## src/rtl/alu_op_sequencer_if.sv

```systemverilog
// Request/response handshake bundle between the issue logic (master) and the ALU sequencer (slave).
interface alu_op_sequencer_if;
    logic        req_valid;
    logic        req_ready;
    logic [5:0]  req_funct;
    logic [31:0] req_a;
    logic [31:0] req_b;
    logic        rsp_valid;
    logic        rsp_ready;
    logic [31:0] rsp_data;
    logic        rsp_last;
    logic        rsp_err;

    modport master (
        output req_valid, req_funct, req_a, req_b, rsp_ready,
        input  req_ready, rsp_valid, rsp_data, rsp_last, rsp_err
    );

    modport slave (
        input  req_valid, req_funct, req_a, req_b, rsp_ready,
        output req_ready, rsp_valid, rsp_data, rsp_last, rsp_err
    );
endinterface

```

## src/rtl/alu_op_sequencer.sv

```systemverilog
// Front end for TotalALU: takes one operation at a time, sequences MULTU as multiply + MFHI + MFLO,
// and returns each result word over a valid/ready response channel.
module alu_op_sequencer #(
    parameter int MUL_CYCLES = 35
) (
    input  logic        clk,
    input  logic        reset,
    alu_op_sequencer_if.slave bus,
    output logic        busy,
    output logic        alu_reset,
    output logic [5:0]  alu_signal,
    output logic [31:0] alu_dataA,
    output logic [31:0] alu_dataB,
    input  logic [31:0] alu_output
);

    localparam logic [5:0] FN_AND   = 6'd36;
    localparam logic [5:0] FN_OR    = 6'd37;
    localparam logic [5:0] FN_ADD   = 6'd32;
    localparam logic [5:0] FN_SUB   = 6'd34;
    localparam logic [5:0] FN_SLT   = 6'd42;
    localparam logic [5:0] FN_SLL   = 6'd0;
    localparam logic [5:0] FN_MULTU = 6'd25;
    localparam logic [5:0] FN_MFHI  = 6'd16;
    localparam logic [5:0] FN_MFLO  = 6'd18;
    localparam logic [5:0] MUL_LOAD = 6'(MUL_CYCLES - 1);

    typedef enum logic [2:0] {
        IDLE, EXEC, MUL_WAIT, MFHI, RSP_HI, MFLO, RSP
    } state_t;

    state_t      state_q, state_d;
    logic [5:0]  funct_q, funct_d;
    logic [31:0] a_q, a_d;
    logic [31:0] b_q, b_d;
    logic [5:0]  cnt_q, cnt_d;
    logic [31:0] rsp_data_q, rsp_data_d;
    logic        rsp_last_q, rsp_last_d;
    logic        rsp_err_q, rsp_err_d;

    always_ff @(posedge clk) begin
        if (reset) begin
            state_q    <= IDLE;
            funct_q    <= '0;
            a_q        <= '0;
            b_q        <= '0;
            cnt_q      <= '0;
            rsp_data_q <= '0;
            rsp_last_q <= 1'b0;
            rsp_err_q  <= 1'b0;
        end else begin
            state_q    <= state_d;
            funct_q    <= funct_d;
            a_q        <= a_d;
            b_q        <= b_d;
            cnt_q      <= cnt_d;
            rsp_data_q <= rsp_data_d;
            rsp_last_q <= rsp_last_d;
            rsp_err_q  <= rsp_err_d;
        end
    end

    // The ALU idles on AND with zero operands so signal 25 is only ever seen while multiplying.
    always_comb begin
        state_d     = state_q;
        funct_d     = funct_q;
        a_d         = a_q;
        b_d         = b_q;
        cnt_d       = cnt_q;
        rsp_data_d  = rsp_data_q;
        rsp_last_d  = rsp_last_q;
        rsp_err_d   = rsp_err_q;
        alu_signal  = FN_AND;
        alu_dataA   = '0;
        alu_dataB   = '0;

        case (state_q)
            IDLE: begin
                if (bus.req_valid) begin
                    funct_d = bus.req_funct;
                    a_d     = bus.req_a;
                    b_d     = bus.req_b;
                    case (bus.req_funct)
                        FN_AND, FN_OR, FN_ADD, FN_SUB, FN_SLT, FN_SLL: state_d = EXEC;
                        FN_MULTU: begin
                            state_d = MUL_WAIT;
                            cnt_d   = MUL_LOAD;
                        end
                        default: begin
                            state_d    = RSP;
                            rsp_data_d = '0;
                            rsp_err_d  = 1'b1;
                            rsp_last_d = 1'b1;
                        end
                    endcase
                end
            end
            EXEC: begin
                alu_signal = funct_q;
                alu_dataA  = a_q;
                alu_dataB  = b_q;
                rsp_data_d = alu_output;
                rsp_last_d = 1'b1;
                rsp_err_d  = 1'b0;
                state_d    = RSP;
            end
            MUL_WAIT: begin
                alu_signal = FN_MULTU;
                alu_dataA  = a_q;
                alu_dataB  = b_q;
                if (cnt_q == '0) begin
                    state_d = MFHI;
                end else begin
                    cnt_d = cnt_q - 6'd1;
                end
            end
            MFHI: begin
                alu_signal = FN_MFHI;
                rsp_data_d = alu_output;
                rsp_last_d = 1'b0;
                rsp_err_d  = 1'b0;
                state_d    = RSP_HI;
            end
            RSP_HI: begin
                if (bus.rsp_ready) state_d = MFLO;
            end
            MFLO: begin
                alu_signal = FN_MFLO;
                rsp_data_d = alu_output;
                rsp_last_d = 1'b1;
                rsp_err_d  = 1'b0;
                state_d    = RSP;
            end
            RSP: begin
                if (bus.rsp_ready) state_d = IDLE;
            end
            default: state_d = IDLE;
        endcase
    end

    assign bus.req_ready = (state_q == IDLE);
    assign bus.rsp_valid = (state_q == RSP_HI) || (state_q == RSP);
    assign bus.rsp_data  = rsp_data_q;
    assign bus.rsp_last  = rsp_last_q;
    assign bus.rsp_err   = rsp_err_q;
    assign busy          = (state_q != IDLE);
    assign alu_reset     = reset;

endmodule
```

## src/flat_wrapper.sv

```systemverilog
// flat-port wrapper written by rule: the top's interface ports become plain ports
module alu_op_sequencer_flat 
#(
    parameter int MUL_CYCLES = 35
)
  (clk, reset, busy, alu_reset, alu_signal, alu_dataA, alu_dataB, alu_output, bus_req_valid, bus_req_funct, bus_req_a, bus_req_b, bus_rsp_ready, bus_req_ready, bus_rsp_valid, bus_rsp_data, bus_rsp_last, bus_rsp_err);
  alu_op_sequencer_if bus_i ();
  input  logic clk;
  input  logic reset;
  output logic busy;
  output logic alu_reset;
  output logic [5:0] alu_signal;
  output logic [31:0] alu_dataA;
  output logic [31:0] alu_dataB;
  input  logic [31:0] alu_output;
  input wire logic [$bits(bus_i.req_valid)-1:0] bus_req_valid;
  input wire logic [$bits(bus_i.req_funct)-1:0] bus_req_funct;
  input wire logic [$bits(bus_i.req_a)-1:0] bus_req_a;
  input wire logic [$bits(bus_i.req_b)-1:0] bus_req_b;
  input wire logic [$bits(bus_i.rsp_ready)-1:0] bus_rsp_ready;
  output wire logic [$bits(bus_i.req_ready)-1:0] bus_req_ready;
  output wire logic [$bits(bus_i.rsp_valid)-1:0] bus_rsp_valid;
  output wire logic [$bits(bus_i.rsp_data)-1:0] bus_rsp_data;
  output wire logic [$bits(bus_i.rsp_last)-1:0] bus_rsp_last;
  output wire logic [$bits(bus_i.rsp_err)-1:0] bus_rsp_err;
  assign bus_i.req_valid = bus_req_valid;
  assign bus_i.req_funct = bus_req_funct;
  assign bus_i.req_a = bus_req_a;
  assign bus_i.req_b = bus_req_b;
  assign bus_i.rsp_ready = bus_rsp_ready;
  assign bus_req_ready = bus_i.req_ready;
  assign bus_rsp_valid = bus_i.rsp_valid;
  assign bus_rsp_data = bus_i.rsp_data;
  assign bus_rsp_last = bus_i.rsp_last;
  assign bus_rsp_err = bus_i.rsp_err;
  alu_op_sequencer #(.MUL_CYCLES(MUL_CYCLES)) u_core (.clk(clk), .reset(reset), .bus(bus_i), .busy(busy), .alu_reset(alu_reset), .alu_signal(alu_signal), .alu_dataA(alu_dataA), .alu_dataB(alu_dataB), .alu_output(alu_output));
endmodule
```

## config.mk

```make
export PLATFORM = ihp-sg13g2
export DESIGN_NAME = alu_op_sequencer_flat
export DESIGN_NICKNAME = d
export VERILOG_FILES = /design/src/rtl/alu_op_sequencer_if.sv /design/src/rtl/alu_op_sequencer.sv /design/src/flat_wrapper.sv
export SDC_FILE = /design/constraint.sdc
export NUM_CORES = 1
export LEC_CHECK = 0
export BUFFER_PORTS_ARGS = -buffer_cell sg13g2_buf_2
export CAP_MARGIN = 0
export CORE_MARGIN = 20
export CORE_UTILIZATION = 48
export CTS_CLUSTER_DIAMETER = 40
export DETAILED_ROUTE_END_ITERATION = 6
export HOLD_SLACK_MARGIN = 0.06
export PLACE_DENSITY_LB_ADDON = 0.2
export SYNTH_ARGS = -nofsm -noshare
export SYNTH_HDL_FRONTEND = slang
export SYNTH_SLANG_ARGS = --single-unit
```

## constraint.sdc

```tcl
create_clock -name clk -period 1.4 [get_ports clk]
set_clock_uncertainty 0.15 [all_clocks]
set_input_delay 0.21 -clock clk [delete_from_list [all_inputs] [get_ports clk]]
set_output_delay 0.21 -clock clk [all_outputs]
set_load 0.02 [all_outputs]
```

==> metrics.md, run 1 <==
| Metric | Value |
|---|---|
| Area leader, netlist | `dfrbpq_1` |
| Routed WL | `35.8 mm` |
| Post-synthesis instance total | `673` |
| CTS Buf Count | `49` |
| DP Area | `13,600 um2` |
| Post-synth top area share | `52.8%` |
| CP Capture Type | `output pin` |
| WL/cell | `28.8 um` |
| Hold WC Path Type | `in -> reg` |
| Global Route Usage Sum | `11.8%` |
| CTS clk-pin slew, worst paths | `0.03 ns` |
| Multi-input logic area | `4400 um2` |
| FF+latch area | `5540 um2` |
| Largest net degree at the start of global routing | `17` |
| Die W | `188 um` |
| RSZ-0062 raised after global routing | `yes` |
| Worst-skew pair later-pin latency | `0.36 ns` |
| Critical Path RT | `1.04 ns` |
| Clock sinks | `113` |
| CTS tree | `done` |
| Fmax | `0.611 GHz` |
| Antenna cell count | `0` |
| NumNets Final | `1,336` |
| Violated checks | `max-fanout violations, negative setup slack` |
| Max incr delay on CP | `0.19 ns` |
| CTS Buffer Depth | `3` |
| Slew @ Worst Pin | `0.206 ns` |
| Initial cell density of the core | `49.6%` |
| CP cell instances | `inv_4 -> nor2_2 -> inv_2 -> a21oi_2 -> buf_8 -> buf_16 -> buf_16 -> and2_1 -> buf_8` |
| Period minus WS final | `1.64 ns` |
| Max_cap viols | `0` |
| Setup violators final | `70` |
| WHS | `0.113 ns` |
| DP Wirelength | `20.4 mm` |
| Buf/Inv on CP | `6` |
| Final hold vios | `0` |
| Worst slew margin | `91.8%` |
| GP Congestion | `0.610` |
| Share of post-route cells with drive strength above 1 | `29.0%` |
| Top_reg_cell synth | `dfrbpq_1` |
| Core area | `21,200 um2` |
| Leakage | `401 nW` |
| I/O Buffers | `213` |
| CP Class | `reg -> out` |
| Rows | `38` |
| Max VDD drop | `0.00906 V` |
| # IOs | `214` |
| Critical Path Fanout Max | `8` |
| Pwr Total | `15.1 mW` |
| DRC viols | `0` |
| Sequential share of the synthesized area | `52.8%` |
| Synth Warn # | `1` |
| Clk root buf | `buf_8` |
| Max Transition Viols Final | `0` |
| Mapped cell area | `10,500 um2` |
| Fin crit share | `117%` |
| Gr ovfl total | `0` |
| Setup ws final | `-0.236 ns` |
| Setup tns final | `-11.73 ns` |
| Final instance area | `18,000 um2` |
| Flops & latches, synth | `113` |
| Critical path launch point type | `flop` |
| List of most frequent post-synthesis cells | `150 x nand2_1, 113 x dfrbpq_1, 102 x and2_1, 81 x a21oi_1, 46 x o21ai_1` |
| H-Tree Depth | `5` |
| Synth top area cells | `dfrbpq_1 53%, nand2_1 10%, and2_1 8.8%, a21oi_1 7.0%, o21ai_1 4.0%` |
| Initial drt markers | `594` |
| N_taps | `0` |
| Layout fillers | `694` |
| Max-fanout violation count | `1` |
| DR vias/cell | `5.76` |
| Slowest cell on the critical path | `dfrbpq_2` |
| Crit path DAT | `1.28 ns` |
| Antenna viol nets, final | `0` |
| Avg Inst Size Synth | `15.6 um2` |
| CP top delay family | `buffers and inverters` |
| Via count | `7,163` |
| Area grow syn2layout | `71.8%` |
| Die ar. | `35,300 um2` |
| Die height | `188 um` |
| Power per cell area | `838 nW/um2` |
| Wire length of the first global-routing pass | `48.6 mm` |
| Initial antenna violation count | `0` |
| Status | `complete, but fails checks` |
| TritonRoute pass-1 iters | `5` |
| Vias in the first global route | `6,820` |
| Count leader, synth | `nand2_1` |
| Distinct cells, synth | `30` |
| Final core occ | `85.2%` |
## path summary, 6_finish.rpt
kind / start / to / slack [ns] / depth (start not counted)
worst max register to register: u_core.state_q[2]$_SDFFE_PP0P_ / u_core.b_q[21]$_SDFFE_PP0P_ / 0 / 7
worst min-delay path: reset / u_core.bus.rsp_data[14]$_SDFFE_PP0P_ / 0.11 / 5
worst max-delay path: u_core.state_q[0]$_SDFFE_PP0P_ / alu_dataA[2] / -0.24 / 9
worst min register to register: u_core.funct_q[2]$_SDFFE_PP0P_ / u_core.funct_q[2]$_SDFFE_PP0P_ / 0.14 / 2
## flip-flops by register name, indices dropped and copies added (netlist names)
name                 flops
u_core.state_q           3
u_core.bus.rsp_err       1
u_core.a_q              32
u_core.b_q              32
u_core.bus.rsp_data     32
u_core.bus.rsp_last      1
u_core.funct_q           6
u_core.cnt_q             6
## where the power goes
group / switching [mW] / internal [mW]
sequential: 0.309 / 5.30
combinational: 2.43 / 2.22
clock: 1.43 / 3.41
total: 4.16 / 10.9
## worst register-to-register path, stage by stage (launching register included)
cell      delay, ns
dfrbpq_2       0.21
buf_1          0.11
nor2_2         0.09
nand3_1        0.17
buf_2          0.17
buf_1          0.18
nand2_1        0.11
a21oi_1        0.09
## per-stage QoR
stage	setup WS (ns)	instances
floorplan	0.125	785
global placement	-0.0470	1046
detailed placement	-0.101	1046
CTS	-0.186	1222
global route	-0.311	1243
finish	-0.236	1243
## layout by cell type (no fill, tap or decap), types with 46 or more instances in the layout
cell type and n:
a21oi_1 77, and2_1 91, buf_1 69, buf_2 213, buf_8 75, dfrbpq_1 110
dlygate4sd3_1 107, nand2_1 146, o21ai_1 46, tiehi 113
## area by class of cell
cell class | count | share of cell area [%]
Timing Repair Buffer | 452 | 31.2
Multi-Input combinational cell | 493 | 24.4
Clock buffer | 49 | 8.34
Inverter | 8 | 0.302
Clock inverter | 15 | 0.453
Tie cell | 113 | 4.55
Sequential cell | 113 | 30.7
## cells by family (layout without fill, tap and decap cells)
logic type	Yosys count	count (layout)	synth area share, %
other	1	113	0.0692
DFF	113	113	52.8
and+or+nand+nor	328	328	26.1
muxes	1	1	0.173
AOI/OAI and AO/OA	164	164	14.9
buffers and inverters	66	524	5.98
## per-layer routing
metal / track usage (%) / vias up / share of wire (%) / wire length [um]
Metal1: - / 3362 / - / -
Metal2: 32.0 / 3436 / 55 / 19700
Metal3: 16.6 / 358 / 39 / 13900
Metal4: 0.490 / 7 / 6.2 / 2200
Metal5: 0 / - / 0.047 / 17
## timing repair
action	in CTS	in global routing
gates resized for setup	42	70
hold buffers	110	1
setup buffers	6	24
pin swaps	10	11
hold endpoints to repair	108	2
endpoints found under the setup margin	73	144
No activity file was read; power rests on OpenSTA's default activity.
==> inputs of run 2 (changes only) <==
Settings changed: GPL_TIMING_DRIVEN set to 0.
==> run 2 against run 1 <==
  * The flow still finishes with violations (max-fanout violations, negative setup slack)
  * Sequential power about the same
  * Clock-buffer cell count unchanged
  * Non-clock buffer count increased by 23
  * Critical path depth increased by 3
  * Cell area increased by 8.3%
  * Worst hold slack improved by 0.034 ns
  * Worst setup slack got worse by 0.24 ns
  * Maximum frequency decreased by 13%
  * Via count increased by 8.5%
  * Routed wire length increased by 20%
==> metrics.md, run 2 (same netlist as run 1, synthesis figures left out) <==
| Metric | Value |
|---|---|
| Max_cap viols | `0 (unchanged)` |
| RSZ-0062 raised after global routing | `yes (unchanged)` |
| N_taps | `0 (unchanged)` |
| Most common cell after layout, fill and taps aside | `buf_2 (unchanged)` |
| Switching power | `4.84 mW (was 4.16 mW)` |
| Worst-skew pair later-pin latency | `0.36 ns (about the same)` |
| Critical Path RT | `1.04 ns (about the same)` |
| Clock sinks | `113 (unchanged)` |
| CP Capture Type | `output pin (unchanged)` |
| Die W | `188 um (unchanged)` |
| Reg2Reg Launch Point | `u_core.state_q[0]$_SDFFE_PP0P_ (was u_core.state_q[2]$_SDFFE_PP0P_)` |
| Max Transition Viols Final | `0 (unchanged)` |
| Critical path launch point type | `flop (unchanged)` |
| Min-delay src | `u_core.b_q[2]$_SDFFE_PP0P_ (was reset)` |
| WHS | `0.147 ns (was 0.113 ns)` |
| CTS clk-pin slew, worst paths | `0.03 ns (about the same)` |
| DRC viols | `0 (unchanged)` |
| Clk root buf | `buf_8 (unchanged)` |
| GP Congestion | `0.602 (was 0.610)` |
| Leakage | `375 nW (was 401 nW)` |
| Fin crit share | `134% (was 117%)` |
| Initial drt markers | `862 (was 594)` |
| H-Tree Depth | `5 (unchanged)` |
| Int Power | `12.2 mW (was 10.9 mW)` |
| DP Wirelength | `21.2 mm (was 20.4 mm)` |
| Routed WL | `42.8 mm (was 35.8 mm)` |
| CP Class | `reg -> out (unchanged)` |
| Share of post-route cells with drive strength above 1 | `32.4% (was 29.0%)` |
| Largest net degree at the start of global routing | `17 (unchanged)` |
| I/O Buffers | `212 (was 213)` |
| Period minus WS final | `1.88 ns (was 1.64 ns)` |
| CTS tree | `done (unchanged)` |
| Critical Path Fanout Max | `8 (unchanged)` |
| DR vias/cell | `6.14 (was 5.76)` |
| Critical Path Most Common Cell | `buf_16` |
| Final core occ | `92.2% (was 85.2%)` |
| Max-fanout violation count | `1 (unchanged)` |
| Max VDD drop | `0.0243 V (was 0.00906 V)` |
| Vias in the first global route | `7,036 (was 6,820)` |
| Final instance area | `19,500 um2 (was 18,000 um2)` |
| Setup ws final | `-0.479 ns (was -0.236 ns)` |
| Highest-count cells in the layout ignoring fill and taps | `184 x buf_2, 137 x nand2_1, 122 x buf_8 (was 213 x buf_2, 146 x nand2_1, 113 x tiehi)` |
| Antenna viol nets, final | `0 (unchanged)` |
| Sequential Power Share | `33.0% (was 37.2%)` |
| Dpl ws | `-0.944 ns (was -0.101 ns)` |
| Power per cell area | `872 nW/um2 (was 838 nW/um2)` |
| Hold WC Path Type | `reg -> reg (was in -> reg)` |
| Antenna cell count | `0 (unchanged)` |
| Rows | `38 (unchanged)` |
| Gr ovfl total | `0 (unchanged)` |
| Initial antenna violation count | `0 (unchanged)` |
| Buf/Inv on CP | `9 (was 6)` |
| Global Route Usage Sum | `13.2% (was 11.8%)` |
| Setup violators final | `175 (was 70)` |
| Fmax | `0.532 GHz (was 0.611 GHz)` |
| Final hold vios | `0 (unchanged)` |
| Slew @ Worst Pin | `0.268 ns (was 0.206 ns)` |
| CTS Buffer Depth | `3 (unchanged)` |
| Switching share of power | `28.4% (was 27.6%)` |
| DP Area | `13,600 um2 (about the same)` |
| Violated checks | `max-fanout violations, negative setup slack (unchanged)` |
| NumNets Final | `1,359 (was 1,336)` |
| CP top delay family | `buffers and inverters (unchanged)` |
| Slowest cell on the critical path | `dfrbpq_2 (unchanged)` |
| Initial cell density of the core | `49.6% (unchanged)` |
| Wire length of the first global-routing pass | `53.4 mm (was 48.6 mm)` |
| Die height | `188 um (unchanged)` |
| Combinational power share | `38.3% (was 30.8%)` |
| CTS Buf Count | `49 (unchanged)` |
| WL/cell | `33.8 um (was 28.8 um)` |
| TritonRoute pass-1 iters | `5 (unchanged)` |
| Die ar. | `35,300 um2 (unchanged)` |
| Clock power share | `28.7% (was 32.0%)` |
| Max incr delay on CP | `0.20 ns (was 0.19 ns)` |
| Worst slew margin | `89.3% (was 91.8%)` |
| Crit path launch | `u_core.state_q[0]$_SDFFE_PP0P_ (unchanged)` |
| Status | `complete, but fails checks (unchanged)` |
| Core area | `21,200 um2 (unchanged)` |
| Crit path DAT | `1.52 ns (was 1.28 ns)` |
| CP cell instances | `buf_8 -> buf_16 -> inv_8 -> nor2_2 -> inv_2 -> a21oi_2 -> buf_8 -> buf_16 -> buf_16 -> buf_16 -> and2_1 -> buf_8 (was inv_4 -> nor2_2 -> inv_2 -> a21oi_2 -> buf_8 -> buf_16 -> buf_16 -> and2_1 -> buf_8)` |
| Area grow syn2layout | `86.1% (was 71.8%)` |
| Pwr Total | `17.0 mW (was 15.1 mW)` |
| # IOs | `214 (unchanged)` |
| Via count | `7,775 (was 7,163)` |
## run 2: cell count changes in the layout (fill, tap and decap cells not counted), sizes merged
cell         change
buf             +26
dlygate4sd2      -2
dlygate4sd3      -1
## run 2: through the flow
stage	TNS, ns	cells
finish	-41.84	1266
global route	-52.21	1266
CTS	-32.12	1237
detailed placement	-80.98	1051
global placement	-6.73	997
floorplan	0	785
## run 2: metal layers
metal,wire (um),up-vias,global-route usage (%)
Metal3,16000,569,18.5
Metal4,4300,8,0.830
Metal5,25,-,0
Metal2,22500,3784,35.4
Metal1,-,3414,-
## run 2: layout make-up
class                           count  area (um2)
Fill cell                         496        1640
Inverter                            8        65.3
Sequential cell                   113        5540
Multi-Input combinational cell    493        4490
Clock buffer                       49        1500
Clock inverter                     15        81.6
Tie cell                          113         820
Buffer                             56         918
Timing Repair Buffer              419        6110
## run 2: worst min-delay path: stages (launching register included)
cell and delay [ns]:
dfrbpq_1 0.17, nand2_1 0.03, a21oi_1 0.05
## run 2: final timing paths
path	to	slack, ns	cells past startpoint
worst max register to register	u_core.cnt_q[4]$_SDFFE_PP0P_	-0.26	12
worst min-delay path	u_core.b_q[2]$_SDFFE_PP0P_	0.15	2
worst min register to register	u_core.b_q[2]$_SDFFE_PP0P_	0.15	2
worst max-delay path	alu_dataA[17]	-0.48	12
## run 2: repair_timing
item,CTS,global route
hold buffers,106,0
hold endpoints to repair,108,0
resized for setup,155,122
setup buffers,18,35
pin swaps,26,23
setup endpoints to repair,170,176
## run 2: power by group through the flow
| stage | logic (mW) | clock network, mW | registers (mW) |
|---|---|---|---|
| 4_1_cts | 5.09 | 4.76 | 5.54 |
| 3_5_place_dp | 3.45 | 0 | 5.57 |
| 3_3_place_gp | 3.17 | 0 | 5.55 |
| 6_report | 6.52 | 4.89 | 5.62 |
| 2_1_floorplan | 1.96 | 0 | 5.64 |
| 5_1_grt | 6.82 | 5.03 | 5.65 |
